**config.mk**
```make
export PLATFORM = ihp-sg13g2
export DESIGN_NAME = enc_gray_arb
export DESIGN_NICKNAME = d
export VERILOG_FILES = /design/src/rtl/enc_gray_arb.sv
export SDC_FILE = /design/constraint.sdc
export NUM_CORES = 1
export LEC_CHECK = 0
export ABC_AREA = 1
export ABC_CLOCK_PERIOD_IN_PS = 2250
export BUFFER_PORTS_ARGS = -buffer_cell sg13g2_buf_2
export CORE_ASPECT_RATIO = 1.25
export CORE_MARGIN = 20
export CORE_UTILIZATION = 59
export CTS_BUF_LIST = sg13g2_buf_2
export CTS_CLUSTER_DIAMETER = 150
export DETAILED_ROUTE_END_ITERATION = 10
export PLACE_DENSITY = 0.95
export SYNTH_ARGS = -nofsm -noshare
export SYNTH_HDL_FRONTEND = slang
export SYNTH_SLANG_ARGS = --single-unit
```
**constraint.sdc**
```tcl
create_clock -name clk -period 2.25 [get_ports clk]
set_input_delay 0.225 -clock clk [delete_from_list [all_inputs] [get_ports clk]]
set_output_delay 0.225 -clock clk [all_outputs]
set_load 0.005 [all_outputs]
```
**src/rtl/enc_gray_arb.sv**
```systemverilog
// enc_gray_arb: round-robin arbiter feeding a single binary-to-Gray converter.
// Up to four requesters compete for one output register; the winner's 10-bit
// word is converted once and held with its requester index until the consumer
// takes it. A saturating counter tallies completed output transfers.
module enc_gray_arb #(
  parameter int NREQ = 4
) (
  input  logic             clk,
  input  logic             rst_n,
  input  logic [NREQ-1:0]  req_valid,
  input  logic [NREQ*10-1:0] req_bin,
  output logic [NREQ-1:0]  req_ready,
  output logic             out_valid,
  input  logic             out_ready,
  output logic [9:0]       out_gray,
  output logic [1:0]       out_id,
  output logic [15:0]      conv_count
);

  logic [NREQ-1:0][9:0] lanes;
  logic [1:0]           last_grant;
  logic [1:0]           grant_idx;
  logic                 found;
  logic                 free;
  logic                 grant;
  logic                 xfer;
  logic [9:0]           win_bin;
  logic [9:0]           win_gray;

  assign lanes = req_bin;

  // Search upward from the requester after the last winner, wrapping around.
  always_comb begin
    logic [1:0] idx;
    idx       = '0;
    found     = 1'b0;
    grant_idx = last_grant;
    for (int k = 1; k <= NREQ; k++) begin
      idx = last_grant + 2'(k);
      if (!found && req_valid[idx]) begin
        found     = 1'b1;
        grant_idx = idx;
      end
    end
  end

  // The stage takes a new word when empty or being drained this cycle;
  // reset gates the grant so nothing is offered while the block is held.
  assign free      = !out_valid || out_ready;
  assign grant     = rst_n && free && found;
  assign xfer      = out_valid && out_ready;
  assign req_ready = grant ? (NREQ'(1) << grant_idx) : '0;

  // Only the winning word is converted.
  assign win_bin  = lanes[grant_idx];
  assign win_gray = {win_bin[9], win_bin[9:1] ^ win_bin[8:0]};

  // Output register and arbitration pointer; last_grant starts at 3 so
  // requester 0 is first in line after reset.
  always_ff @(posedge clk or negedge rst_n) begin
    if (!rst_n) begin
      out_valid  <= 1'b0;
      out_gray   <= '0;
      out_id     <= '0;
      last_grant <= 2'd3;
    end else if (grant) begin
      out_valid  <= 1'b1;
      out_gray   <= win_gray;
      out_id     <= grant_idx;
      last_grant <= grant_idx;
    end else if (xfer) begin
      out_valid  <= 1'b0;
    end
  end

  // Count completed transfers, sticking at all-ones.
  always_ff @(posedge clk or negedge rst_n) begin
    if (!rst_n)
      conv_count <= '0;
    else if (xfer && conv_count != 16'hFFFF)
      conv_count <= conv_count + 16'd1;
  end

endmodule

```
==> results of run 1 <==
-- cell usage after synthesis, types with 3 or more instances --
cell,number
sg13g2_nand2_1,124
sg13g2_nand3_1,48
sg13g2_nor2_1,43
sg13g2_inv_1,42
sg13g2_dfrbpq_1,31
sg13g2_nor2b_1,15
sg13g2_nor3_1,14
sg13g2_a21oi_1,9
sg13g2_nand2_2,8
sg13g2_buf_2,6
sg13g2_xnor2_1,6
sg13g2_buf_1,5
sg13g2_a21oi_2,3
sg13g2_and2_1,3
sg13g2_nor3_2,3
sg13g2_o21ai_1,3
-- state kept, by name (all words and copies together) (netlist names) --
register,cells
last_grant,2
out_gray,10
out_valid,1
out_id,2
conv_count,16
-- layout make-up --
cell class              count  area share
repair buffers            106      0.1741
inverters                  43     0.04552
clock inverters             1    0.001034
clock buffers               9     0.01552
flip-flops and latches     31      0.2886
multi-input cells         294      0.4752
-- cells in the final DEF (no fill, tap or decap) --
master / synthesis / final
sg13g2_a21oi_1: 9 / 9
sg13g2_a21oi_2: 3 / 3
sg13g2_a21o_1: 2 / 2
sg13g2_nand2_2: 8 / 9
sg13g2_buf_2: 6 / 90
sg13g2_nand2b_1: 1 / 1
sg13g2_xnor2_1: 6 / 6
sg13g2_inv_4: 1 / 1
sg13g2_nand3_1: 48 / 48
sg13g2_nor3_1: 14 / 14
sg13g2_o21ai_1: 3 / 3
sg13g2_nand4_1: 2 / 2
sg13g2_xor2_1: 2 / 2
sg13g2_nand2_1: 124 / 123
sg13g2_and2_1: 3 / 3
sg13g2_buf_1: 5 / 25
sg13g2_nor2_1: 43 / 43
sg13g2_nor2_2: 2 / 2
sg13g2_nor2b_2: 2 / 2
sg13g2_dfrbpq_1: 31 / 31
sg13g2_nor3_2: 3 / 3
sg13g2_nor2b_1: 15 / 15
sg13g2_inv_1: 42 / 43
sg13g2_nand3b_1: 2 / 2
sg13g2_and3_1: 2 / 2
-- per-stage QoR --
stage	area (sq um)	hold slack (ps)	worst slack [ps]	util	TNS, ps
final	5262	185.1	208.0	0.7552	0
after global routing	5262	147.1	-15.77	0.7552	-15.77
after CTS	5233	173.0	111.9	0.7510	0
after detailed placement	5146	282.4	330.6	0.7385	0
after global placement	5146	278.4	380.5	0.7385	0
after floorplan	4398	275.1	755.5	-	0
-- final timing paths --
path / from / endpoint
max: last_grant[0]$_DFFE_PN1P_ / req_ready[0]
min in group clk: out_ready / out_valid$_DFFE_PN0P_
max in group asynchronous: rst_n / conv_count[15]$_DFFE_PN0P_
min reg2reg: out_gray[5]$_DFFE_PN0P_ / out_gray[5]$_DFFE_PN0P_
min: rst_n / conv_count[10]$_DFFE_PN0P_
max reg2reg: last_grant[0]$_DFFE_PN1P_ / out_gray[2]$_DFFE_PN0P_
-- metal layers --
| metal | vias up | track usage |
|---|---|---|
| Metal1 | 1420 | - |
| Metal2 | 1184 | 0.2292 |
| Metal3 | 86 | 0.1394 |
| Metal4 | 0 | 0.004614 |
| Metal5 | - | 0 |
-- kinds of logic after synthesis --
family	count (synthesis)	synth area share
AOI/OAI and AO/OA	17	0.04043
xor gates and xnor gates	8	0.02640
buffers and inverters	57	0.08705
DFF	31	0.3453
and+or+nand+nor	269	0.5008
-- worst max-delay path, cell delays in order (launching register included) --
cell	delay (ps)
sg13g2_dfrbpq_1	230
sg13g2_buf_1	170
sg13g2_inv_4	70
sg13g2_nand2_1	40
sg13g2_nand2_1	70
sg13g2_nand2_1	120
sg13g2_nor2b_1	140
sg13g2_nand2_1	60
sg13g2_nand2_1	40
sg13g2_nand2_1	140
sg13g2_buf_1	180
sg13g2_buf_1	150
sg13g2_nor2_1	80
sg13g2_buf_2	90
-- repair_timing --
action	CTS	global route
setup endpoints to repair	0	3
resized for setup	0	1
setup buffers	0	3
==> impl_summary.txt, run 1 <==
----------------------------------------------------
[Setup path]
  Critical Setup Path Class ... reg2out
  Critical Path AT ... approximately 1800 ps
  Depth of the worst register-to-register path ... 18
  Required time of the critical path ... between 2000 and 2500 ps
  CP endpoint kind ... output port
  Critical path peak fanout ... 8
  Kind of start point of the critical path ... flip-flop
  Reg-to-reg slack, setup ... 280 ps

[Finish]
  FF+latch area ... approximately 1500 sq um
  Final Instance Count excl. Fillers ... between 400 and 500
  Multi-input gate area in the final layout ... roughly 2500 sq um
  NumNets Final ... 532
  Filler Cell Count ... about 350
  Share of post-route cells with drive strength above 1 ... 0.2273
  Count of antenna diodes in the layout ... 0
  Layout overhead on the synthesized area ... 19.64%

[Floorplan]
  Placement row count ... 24
  Die height ... about 140 um
  Placeable core area ... 6967 sq um
  N_taps ... 0
  Chip width ... between 100 and 150 um
  Die outline area ... between 15000 and 20000 sq um
  Initial cell density of the core ... 0.6313
  Num ports ... 80

[Logic synthesis]
  Synth top area cells ... sg13g2_dfrbpq_1 35%, sg13g2_nand2_1 20%, sg13g2_nand3_1 9.9%
  Flops & latches, synth ... 31
  Ys flop type ... sg13g2_dfrbpq_1
  Synthesized netlist net count ... ~430
  Share of Yosys cell area claimed by the top area cell type ... 0.3453
  Synthesis Warnings ... 1
  Post-synthesis cell count ... ~380
  Sequential fraction of the synthesis area ... 0.3453
  Cell type with the largest total area after synthesis ... sg13g2_dfrbpq_1
  Average size of a mapped cell ... between 10 and 15 sq um
  Number of distinct library cells after synthesis ... 27
  Netlist area before placement ... approximately 4400 sq um

[Timing]
  Pins over their fanout limit ... 0
  Max transition margin ... 0.8886
  Transition at the pin with the smallest max-transition slack ... ~280 ps
  Min Tclk post-route ... 2042 ps
  Final Skew ... 8.412 ps
  Final setup violation count ... 0
  Total count of max-transition violations in the final report ... 0
  Max Freq ... between 0.4 and 0.5 GHz
  Final hold viol count ... 0
  Crit share post-route ... 0.9075

[Flow run]
  Max_cap viols ... 0

[Routing]
  ANT nets after route ... 0
  Metal3 Wirelength ... approximately 4.4 mm
  Via density per instance ... 5.558
  Starting DRC count in detailed routing ... around 180
  Number of detailed-route iterations in the first pass ... 4
  Metal4 wire length ... roughly 520 um
  Detailed-route via count ... 2690
  Routed length on Metal2 ... approximately 5 mm
  Aggregate routed wire length ... around 10 mm
  Average wire per cell in the routed design ... between 20 and 25 um
  Top metal layer carrying routed signals ... Metal4
  Detailed-route DRC error count ... 0

[Run status]
  Run status ... completed

[Global routing]
  Largest net degree at the start of global routing ... 9
  Total congestion overflow ... 0
  Number of global-route vias before repair ... ~2600
  Number of antenna violations at the first check in global routing ... 0
  Global-route usage over all layers ... 0.08984
  Global-route wire length before repair ... roughly 16 mm

[Clocking]
  Insertion delay of the later-clocked pin in the worst-skew pair ... 240 ps
  Number of clock sinks ... 31
  Total CTS buffers ... 9
  CTS Buffer Depth ... 2
  Clock-pin slew of the registers on the worst-case setup and hold paths ... approximately 50 ps
  Quantity of hold-fixing buffers added after cts ... 0
  TritonCTS clock tree ... done
  Root buf cell ... sg13g2_buf_2
  # H-tree levels ... 3

[Place]
  Final HPWL from detailed placement ... 8.339 mm
  Number of I/O port buffers ... between 70 and 80
  Routability cong. ... around 0.60
  Number of cells after detailed placement ... 471

[Hold path]
  Worst min path class ... in2async

----------------------------------------------------
Power of run 1 is not shown: default switching activity piles up to over one toggle a cycle in this logic, so the estimate is an artifact.
==> run 2, diff against run 1 <==
--- a/config.mk
+++ b/config.mk
@@ -6,11 +6,11 @@
 export NUM_CORES = 1
 export LEC_CHECK = 0
 export ABC_AREA = 1
-export ABC_CLOCK_PERIOD_IN_PS = 2250
+export ABC_CLOCK_PERIOD_IN_PS = 2210
 export BUFFER_PORTS_ARGS = -buffer_cell sg13g2_buf_2
 export CORE_ASPECT_RATIO = 1.25
 export CORE_MARGIN = 20
-export CORE_UTILIZATION = 59
+export CORE_UTILIZATION = 55
 export CTS_BUF_LIST = sg13g2_buf_2
 export CTS_CLUSTER_DIAMETER = 150
 export DETAILED_ROUTE_END_ITERATION = 10
==> constraint.sdc (replaced) <==
create_clock -name clk -period 2.21 [get_ports clk]
set_input_delay 0.221 -clock clk [delete_from_list [all_inputs] [get_ports clk]]
set_output_delay 0.221 -clock clk [all_outputs]
set_load 0.005 [all_outputs]
==> run 2 against run 1 <==
Global-route usage is 0.82 points lower. Critical path depth down 3. Final area up 0.34%. Final cell count up 0.62%. Critical endpoint is now conv_count[12]$_DFFE_PN0P_.
==> impl_summary.txt, run 2 (same netlist as run 1, synthesis figures left out) <==
----------------------------------------------------
[Setup path]
  CP endpoint kind ... flip-flop
  Critical Path AT ... 2090 ps (+270 ps)
  Critical path peak fanout ... 8 (unchanged)
  Required time of the critical path ... 2320 ps (+290 ps)
  Depth of the worst register-to-register path ... 10 (-8)
  Critical Setup Path Class ... reg2reg
  Kind of start point of the critical path ... flip-flop

[Timing]
  Max Freq ... 0.5048 GHz
  Crit share post-route ... 0.8964
  Pins over their fanout limit ... 0 (unchanged)
  Final setup violation count ... 0 (unchanged)
  Final total negative setup slack ... 0 ps (unchanged)
  Final hold viol count ... 0 (unchanged)
  RSZ-0062 raised after global routing ... false
  Final Skew ... 7.815 ps (-0.5973 ps)
  Transition at the pin with the smallest max-transition slack ... 284.7 ps (+5.316 ps)
  Max transition margin ... 0.8865 (-0.002120)
  Total count of max-transition violations in the final report ... 0 (unchanged)
  Min Tclk post-route ... approximately 2000 ps

[Global routing]
  Metal3 demand-to-capacity share in global routing ... 0.1298 (-0.009600)
  Number of antenna violations at the first check in global routing ... 0 (unchanged)
  Metal4 routing resource usage after global routing ... 0.001408 (-0.003206)
  Global-route usage over all layers ... 0.08161 (-0.008229)
  Global-route wire length before repair ... 15.43 mm (-2.9%)
  Total congestion overflow ... 0 (unchanged)
  GR Util Metal2 ... 0.2038 (-0.02533)
  Largest net degree at the start of global routing ... 9 (unchanged)
  Top Usage Layer GRT ... Metal2
  Number of global-route vias before repair ... 2639 (+0.69%)

[Finish]
  Leading cell types in the layout, fill and taps excluded ... 124 x sg13g2_nand2_1, 89 x sg13g2_buf_2, 48 x sg13g2_nand3_1
  Layout overhead on the synthesized area ... 20.05%
  Count of antenna diodes in the layout ... 0 (unchanged)
  Commonest non-fill, non-tap cell in the layout ... sg13g2_nand2_1
  Largest registers ... conv_count (16), out_gray (10)
  NumNets Final ... 535 (+0.56%)
  Flip-flop count of the largest register after layout ... 16 (unchanged)
  Share of post-route cells with drive strength above 1 ... 0.2238 (-0.003453)
  Most flop-heavy register ... conv_count

[Place]
  Number of I/O port buffers ... 79 (unchanged)
  Routability cong. ... 0.5770 (-4.2%)
  Final HPWL from detailed placement ... 8.252 mm (-1.1%)

[Clocking]
  Clock-pin slew of the registers on the worst-case setup and hold paths ... 50 ps (about the same)
  Root buf cell ... sg13g2_buf_2
  # H-tree levels ... 3 (unchanged)
  Quantity of hold-fixing buffers added after cts ... 0 (unchanged)
  CTS Buffer Depth ... 2 (unchanged)
  TritonCTS clock tree ... done
  Number of clock sinks ... 31 (unchanged)
  Insertion delay of the later-clocked pin in the worst-skew pair ... 240 ps (about the same)
  Total CTS buffers ... 9 (unchanged)

[Floorplan]
  Chip width ... 120.0 um (+2.4%)
  Die height ... 140.0 um (+2.5%)
  Num ports ... 80 (unchanged)
  Die outline area ... 16790 sq um (+4.9%)
  N_taps ... 0 (unchanged)
  Placeable core area ... 7530 sq um (+8.1%)
  Initial cell density of the core ... 0.5841 (-0.04715)
  Placement row count ... 25 (+4.2%)

[Routing]
  Detailed-route via count ... 2715 (+0.93%)
  Via density per instance ... 5.575 (+0.31%)
  Number of detailed-route iterations in the first pass ... 4 (unchanged)
  Starting DRC count in detailed routing ... 155 (-13%)
  ANT nets after route ... 0 (unchanged)
  Average wire per cell in the routed design ... 19.99 um (-3.0%)
  Detailed-route DRC error count ... 0 (unchanged)
  Aggregate routed wire length ... 9.737 mm (-2.4%)

[Run status]
  Run status ... completed

[Hold path]
  Worst min path class ... in2async

[Flow run]
  Max_cap viols ... 0 (unchanged)

----------------------------------------------------
-- run 2: cell count changes in the layout (fill, tap and decap cells not counted) --
| cell | before | now |
|---|---|---|
| sg13g2_buf_1 | 25 | 29 |
| sg13g2_nand2_1 | 123 | 124 |
| sg13g2_dfrbpq_1 | 31 | 30 |
| sg13g2_dfrbpq_2 | 0 | 1 |
| sg13g2_buf_2 | 90 | 89 |
| sg13g2_nand2_2 | 9 | 8 |
-- run 2: final cells by class --
class / instances / area (sq um)
clock inverter: 1 / 5.443
fill: 387 / 2250
multi-input combinational: 294 / 2497
clock buffer: 9 / 81.65
timing repair buffer: 109 / 936.2
inverter: 43 / 239.5
sequential: 31 / 1520
-- run 2: routing by layer --
layer	routed length, um	part of all wire
Metal5	0	0
Metal4	436	0.045
Metal3	4404	0.45
Metal2	4896	0.50
-- run 2: stage by stage --
| stage | instances | instance area (sq um) | worst slack [ps] | hold WS, ps | util |
|---|---|---|---|---|---|
| after CTS | 484 | 5256 | 112.0 | 181.8 | 0.6981 |
| after global placement | 474 | 5169 | 355.3 | 281.8 | 0.6865 |
| after global routing | 487 | 5280 | 41.16 | 165.0 | 0.7012 |
| after floorplan | 382 | 4398 | 715.5 | 275.1 | - |
| after detailed placement | 474 | 5169 | 277.6 | 285.1 | 0.6865 |
| final | 487 | 5280 | 228.9 | 191.9 | 0.7012 |
-- run 2: path summary, 6_finish.rpt --
path	start	endpoint	slack [ps]
worst max-delay path	conv_count[0]$_DFFE_PN0P_	conv_count[12]$_DFFE_PN0P_	230
worst min-delay path	rst_n	conv_count[3]$_DFFE_PN0P_	190
worst max register to register	conv_count[0]$_DFFE_PN0P_	conv_count[12]$_DFFE_PN0P_	230
worst min register to register	out_gray[8]$_DFFE_PN0P_	out_gray[8]$_DFFE_PN0P_	300
max in group asynchronous	rst_n	out_id[1]$_DFFE_PN0P_	1530
min in group clk	out_ready	out_valid$_DFFE_PN0P_	210
-- run 2: what timing repair did --
action	in CTS	in global routing
gates resized for setup	0	1
setup buffers	0	3
endpoints found under the setup margin	0	1
-- run 2: worst max-delay path: stages (launching register included) --
cell and delay, ps:
sg13g2_dfrbpq_1 240, sg13g2_nand2_2 100, sg13g2_nor3_2 110, sg13g2_nand4_1 220, sg13g2_nor3_2 150, sg13g2_nand4_1 200, sg13g2_nor3_2 170, sg13g2_nand3_1 300
sg13g2_buf_1 210, sg13g2_nand2_2 60, sg13g2_nor2b_1 100
Power of run 2 is left out for the same reason.
==> run 3, diff against run 2 <==
--- a/config.mk
+++ b/config.mk
@@ -14,7 +14,7 @@
 export CTS_BUF_LIST = sg13g2_buf_2
 export CTS_CLUSTER_DIAMETER = 150
 export DETAILED_ROUTE_END_ITERATION = 10
-export PLACE_DENSITY = 0.95
+export PLACE_DENSITY = 0.84
 export SYNTH_ARGS = -nofsm -noshare
 export SYNTH_HDL_FRONTEND = slang
 export SYNTH_SLANG_ARGS = --single-unit
==> run 3 against run 2 <==
Register-to-register slack improved by 50 ps. Largest cell class unchanged. Final cell count fell by 0.21%. Die area did not move. Final area barely moved.
==> impl_summary.txt, run 3 (same netlist as run 1, synthesis figures left out) <==
----------------------------------------------------
[Run status]
  Run status ... completed

[Timing]
  Worst hold margin ... 204.5 ps (+12.59 ps)
  Min Tclk post-route ... 1994 ps (+13.05 ps)
  Final total negative setup slack ... 0 ps (unchanged)
  RSZ-0062 raised after global routing ... false
  Final hold viol count ... 0 (unchanged)
  Max transition margin ... 0.8785 (-0.008007)
  Final setup violation count ... 0 (unchanged)
  Transition at the pin with the smallest max-transition slack ... 304.8 ps (+20.08 ps)
  Pins over their fanout limit ... 0 (unchanged)
  Final Skew ... 8.690 ps (+0.8752 ps)
  Crit share post-route ... 0.9023 (+0.005907)
  Total count of max-transition violations in the final report ... 0 (unchanged)
  Max Freq ... 0.5015 GHz (-0.65%)

[Setup path]
  Max stage delay cell, worst path ... sg13g2_xnor2_1
  Cells along the critical path ... buf_2, nor2_1, nor3_1, nor2_2, a21oi_2, xnor2_1, nand2_2, nor2_1, buf_2
  Max stage delay on crit path ... 280 ps (-20 ps)
  Critical path peak fanout ... 6 (-2)
  Required time of the critical path ... 1990 ps (-330 ps)
  Depth of the worst register-to-register path ... 19 (+9)
  CP bufs+invs ... 2 (+1)
  CP delay by family, top ... simple AND/OR/NAND/NOR gates
  Critical Path AT ... 1770 ps (-320 ps)
  Reg-to-reg slack, setup ... 280 ps (+50 ps)
  R2R Path End ... out_gray[3]$_DFFE_PN0P_
  CP endpoint kind ... output port
  Kind of start point of the critical path ... flip-flop
  Critical Setup Path Class ... reg2out
  Launch point of the worst reg-to-reg path ... last_grant[0]$_DFFE_PN1P_

[Floorplan]
  Placement row count ... 25 (unchanged)
  Chip width ... 120.0 um (unchanged)
  N_taps ... 0 (unchanged)
  Num ports ... 80 (unchanged)
  Die outline area ... 16790 sq um (unchanged)
  Initial cell density of the core ... 0.5841 (unchanged)
  Placeable core area ... 7530 sq um (unchanged)
  Die height ... 140.0 um (unchanged)

[Global routing]
  Number of global-route vias before repair ... 2603 (-1.4%)
  Global-route wire length before repair ... 15.70 mm (+1.7%)
  Number of antenna violations at the first check in global routing ... 0 (unchanged)
  Global-route usage over all layers ... 0.08400 (+0.002393)
  Total congestion overflow ... 0 (unchanged)
  Largest net degree at the start of global routing ... 9 (unchanged)

[Finish]
  Share of post-route cells with drive strength above 1 ... 0.2305 (+0.006633)
  FF+latch area ... 1519 sq um (-0.12%)
  Post-Route Utilization ... 0.7014 (about the same)
  NumNets Final ... 534 (-0.19%)
  Flip-flop count of the largest register after layout ... 16 (unchanged)
  Largest registers ... conv_count (16), out_gray (10)
  Multi-input gate area in the final layout ... 2504 sq um (+0.29%)
  Layout overhead on the synthesized area ... 20.09% (about the same)
  Commonest non-fill, non-tap cell in the layout ... sg13g2_nand2_1
  Most flop-heavy register ... conv_count
  Leading cell types in the layout, fill and taps excluded ... 123 x sg13g2_nand2_1, 91 x sg13g2_buf_2, 48 x sg13g2_nand3_1
  Count of antenna diodes in the layout ... 0 (unchanged)
  Filler Cell Count ... 413 (+6.7%)
  Final Instance Count excl. Fillers ... 486 (-0.21%)

[Clocking]
  Number of clock sinks ... 31 (unchanged)
  # H-tree levels ... 3 (unchanged)
  Root buf cell ... sg13g2_buf_2
  Total CTS buffers ... 9 (unchanged)
  Clock-pin slew of the registers on the worst-case setup and hold paths ... 50 ps (about the same)
  CTS Buffer Depth ... 2 (unchanged)
  TritonCTS clock tree ... done
  Insertion delay of the later-clocked pin in the worst-skew pair ... 240 ps (about the same)

[Routing]
  Number of detailed-route iterations in the first pass ... 4 (unchanged)
  Starting DRC count in detailed routing ... 200 (+29%)
  Routed length on Metal2 ... 5.199 mm (+6.2%)
  ANT nets after route ... 0 (unchanged)
  Aggregate routed wire length ... 9.947 mm (+2.2%)
  Average wire per cell in the routed design ... 20.47 um (+2.4%)
  Metal4 wire length ... 480 um (+10%)
  Detailed-route via count ... 2628 (-3.2%)
  Top metal layer carrying routed signals ... Metal4
  Via density per instance ... 5.407 (-3.0%)
  Metal3 Wirelength ... 4.267 mm (-3.1%)
  Detailed-route DRC error count ... 0 (unchanged)

[Place]
  Routability cong. ... 0.5666 (-1.8%)
  Final HPWL from detailed placement ... 8.351 mm (+1.2%)
  Number of I/O port buffers ... 79 (unchanged)
  Number of cells after detailed placement ... 472 (-0.42%)

[Hold path]
  Worst min path class ... in2async

[Flow run]
  Max_cap viols ... 0 (unchanged)

----------------------------------------------------
==> run 3: changes by cell type in the layout (fill, tap and decap cells not counted), sizes merged <==
cell / previous run / this run
buf: 118 / 117
==> run 3: layer usage <==
metal | global-route usage | vias to the layer above
Metal5 | 0 | -
Metal4 | 0.005631 | 0
Metal3 | 0.1309 | 68
Metal2 | 0.2092 | 1132
Metal1 | - | 1428
==> run 3: layout make-up <==
class	count	share of cell area
flip-flops and latches	31	0.2875
clock inverters	1	0.001031
repair buffers	108	0.1766
clock buffers	9	0.01546
multi-input cells	294	0.4741
inverters	43	0.04535
==> run 3: timing repair <==
action,CTS,global route
gates resized for setup,0,4
endpoints found under the setup margin,0,7
hold buffers,0,0
setup buffers,0,4
==> run 3: worst register-to-register path, delay by kind of cell (launching register included) <==
kind          cells  stage delay (ps)
buf+inv           5              590
simple gates     14              990
flops             1              240
==> run 3: worst max-delay path by stage <==
stage                                          from  slack (ps)  cells after the start                    endpoint
after floorplan           conv_count[0]$_DFFE_PN0P_         720                     10  conv_count[10]$_DFFE_PN0P_
after global routing      last_grant[0]$_DFFE_PN1P_          10                     14                req_ready[3]
after CTS                 last_grant[0]$_DFFE_PN1P_          80                      9                req_ready[2]
after detailed placement  last_grant[0]$_DFFE_PN1P_         240                     19     out_gray[3]$_DFFE_PN0P_
after global placement    last_grant[0]$_DFFE_PN1P_         340                     19     out_gray[3]$_DFFE_PN0P_
final                     last_grant[0]$_DFFE_PN1P_         220                      9                req_ready[2]
==> run 3: per-stage QoR <==
| step | setup WS, ps | cell area, sq um |
|---|---|---|
| floorplan | 715.5 | 4398 |
| global placement | 336.1 | 5155 |
| detailed placement | 238.5 | 5155 |
| CTS | 79.19 | 5242 |
| global route | 10.91 | 5282 |
| finish | 215.8 | 5282 |
Power of run 3 is left out for the same reason.
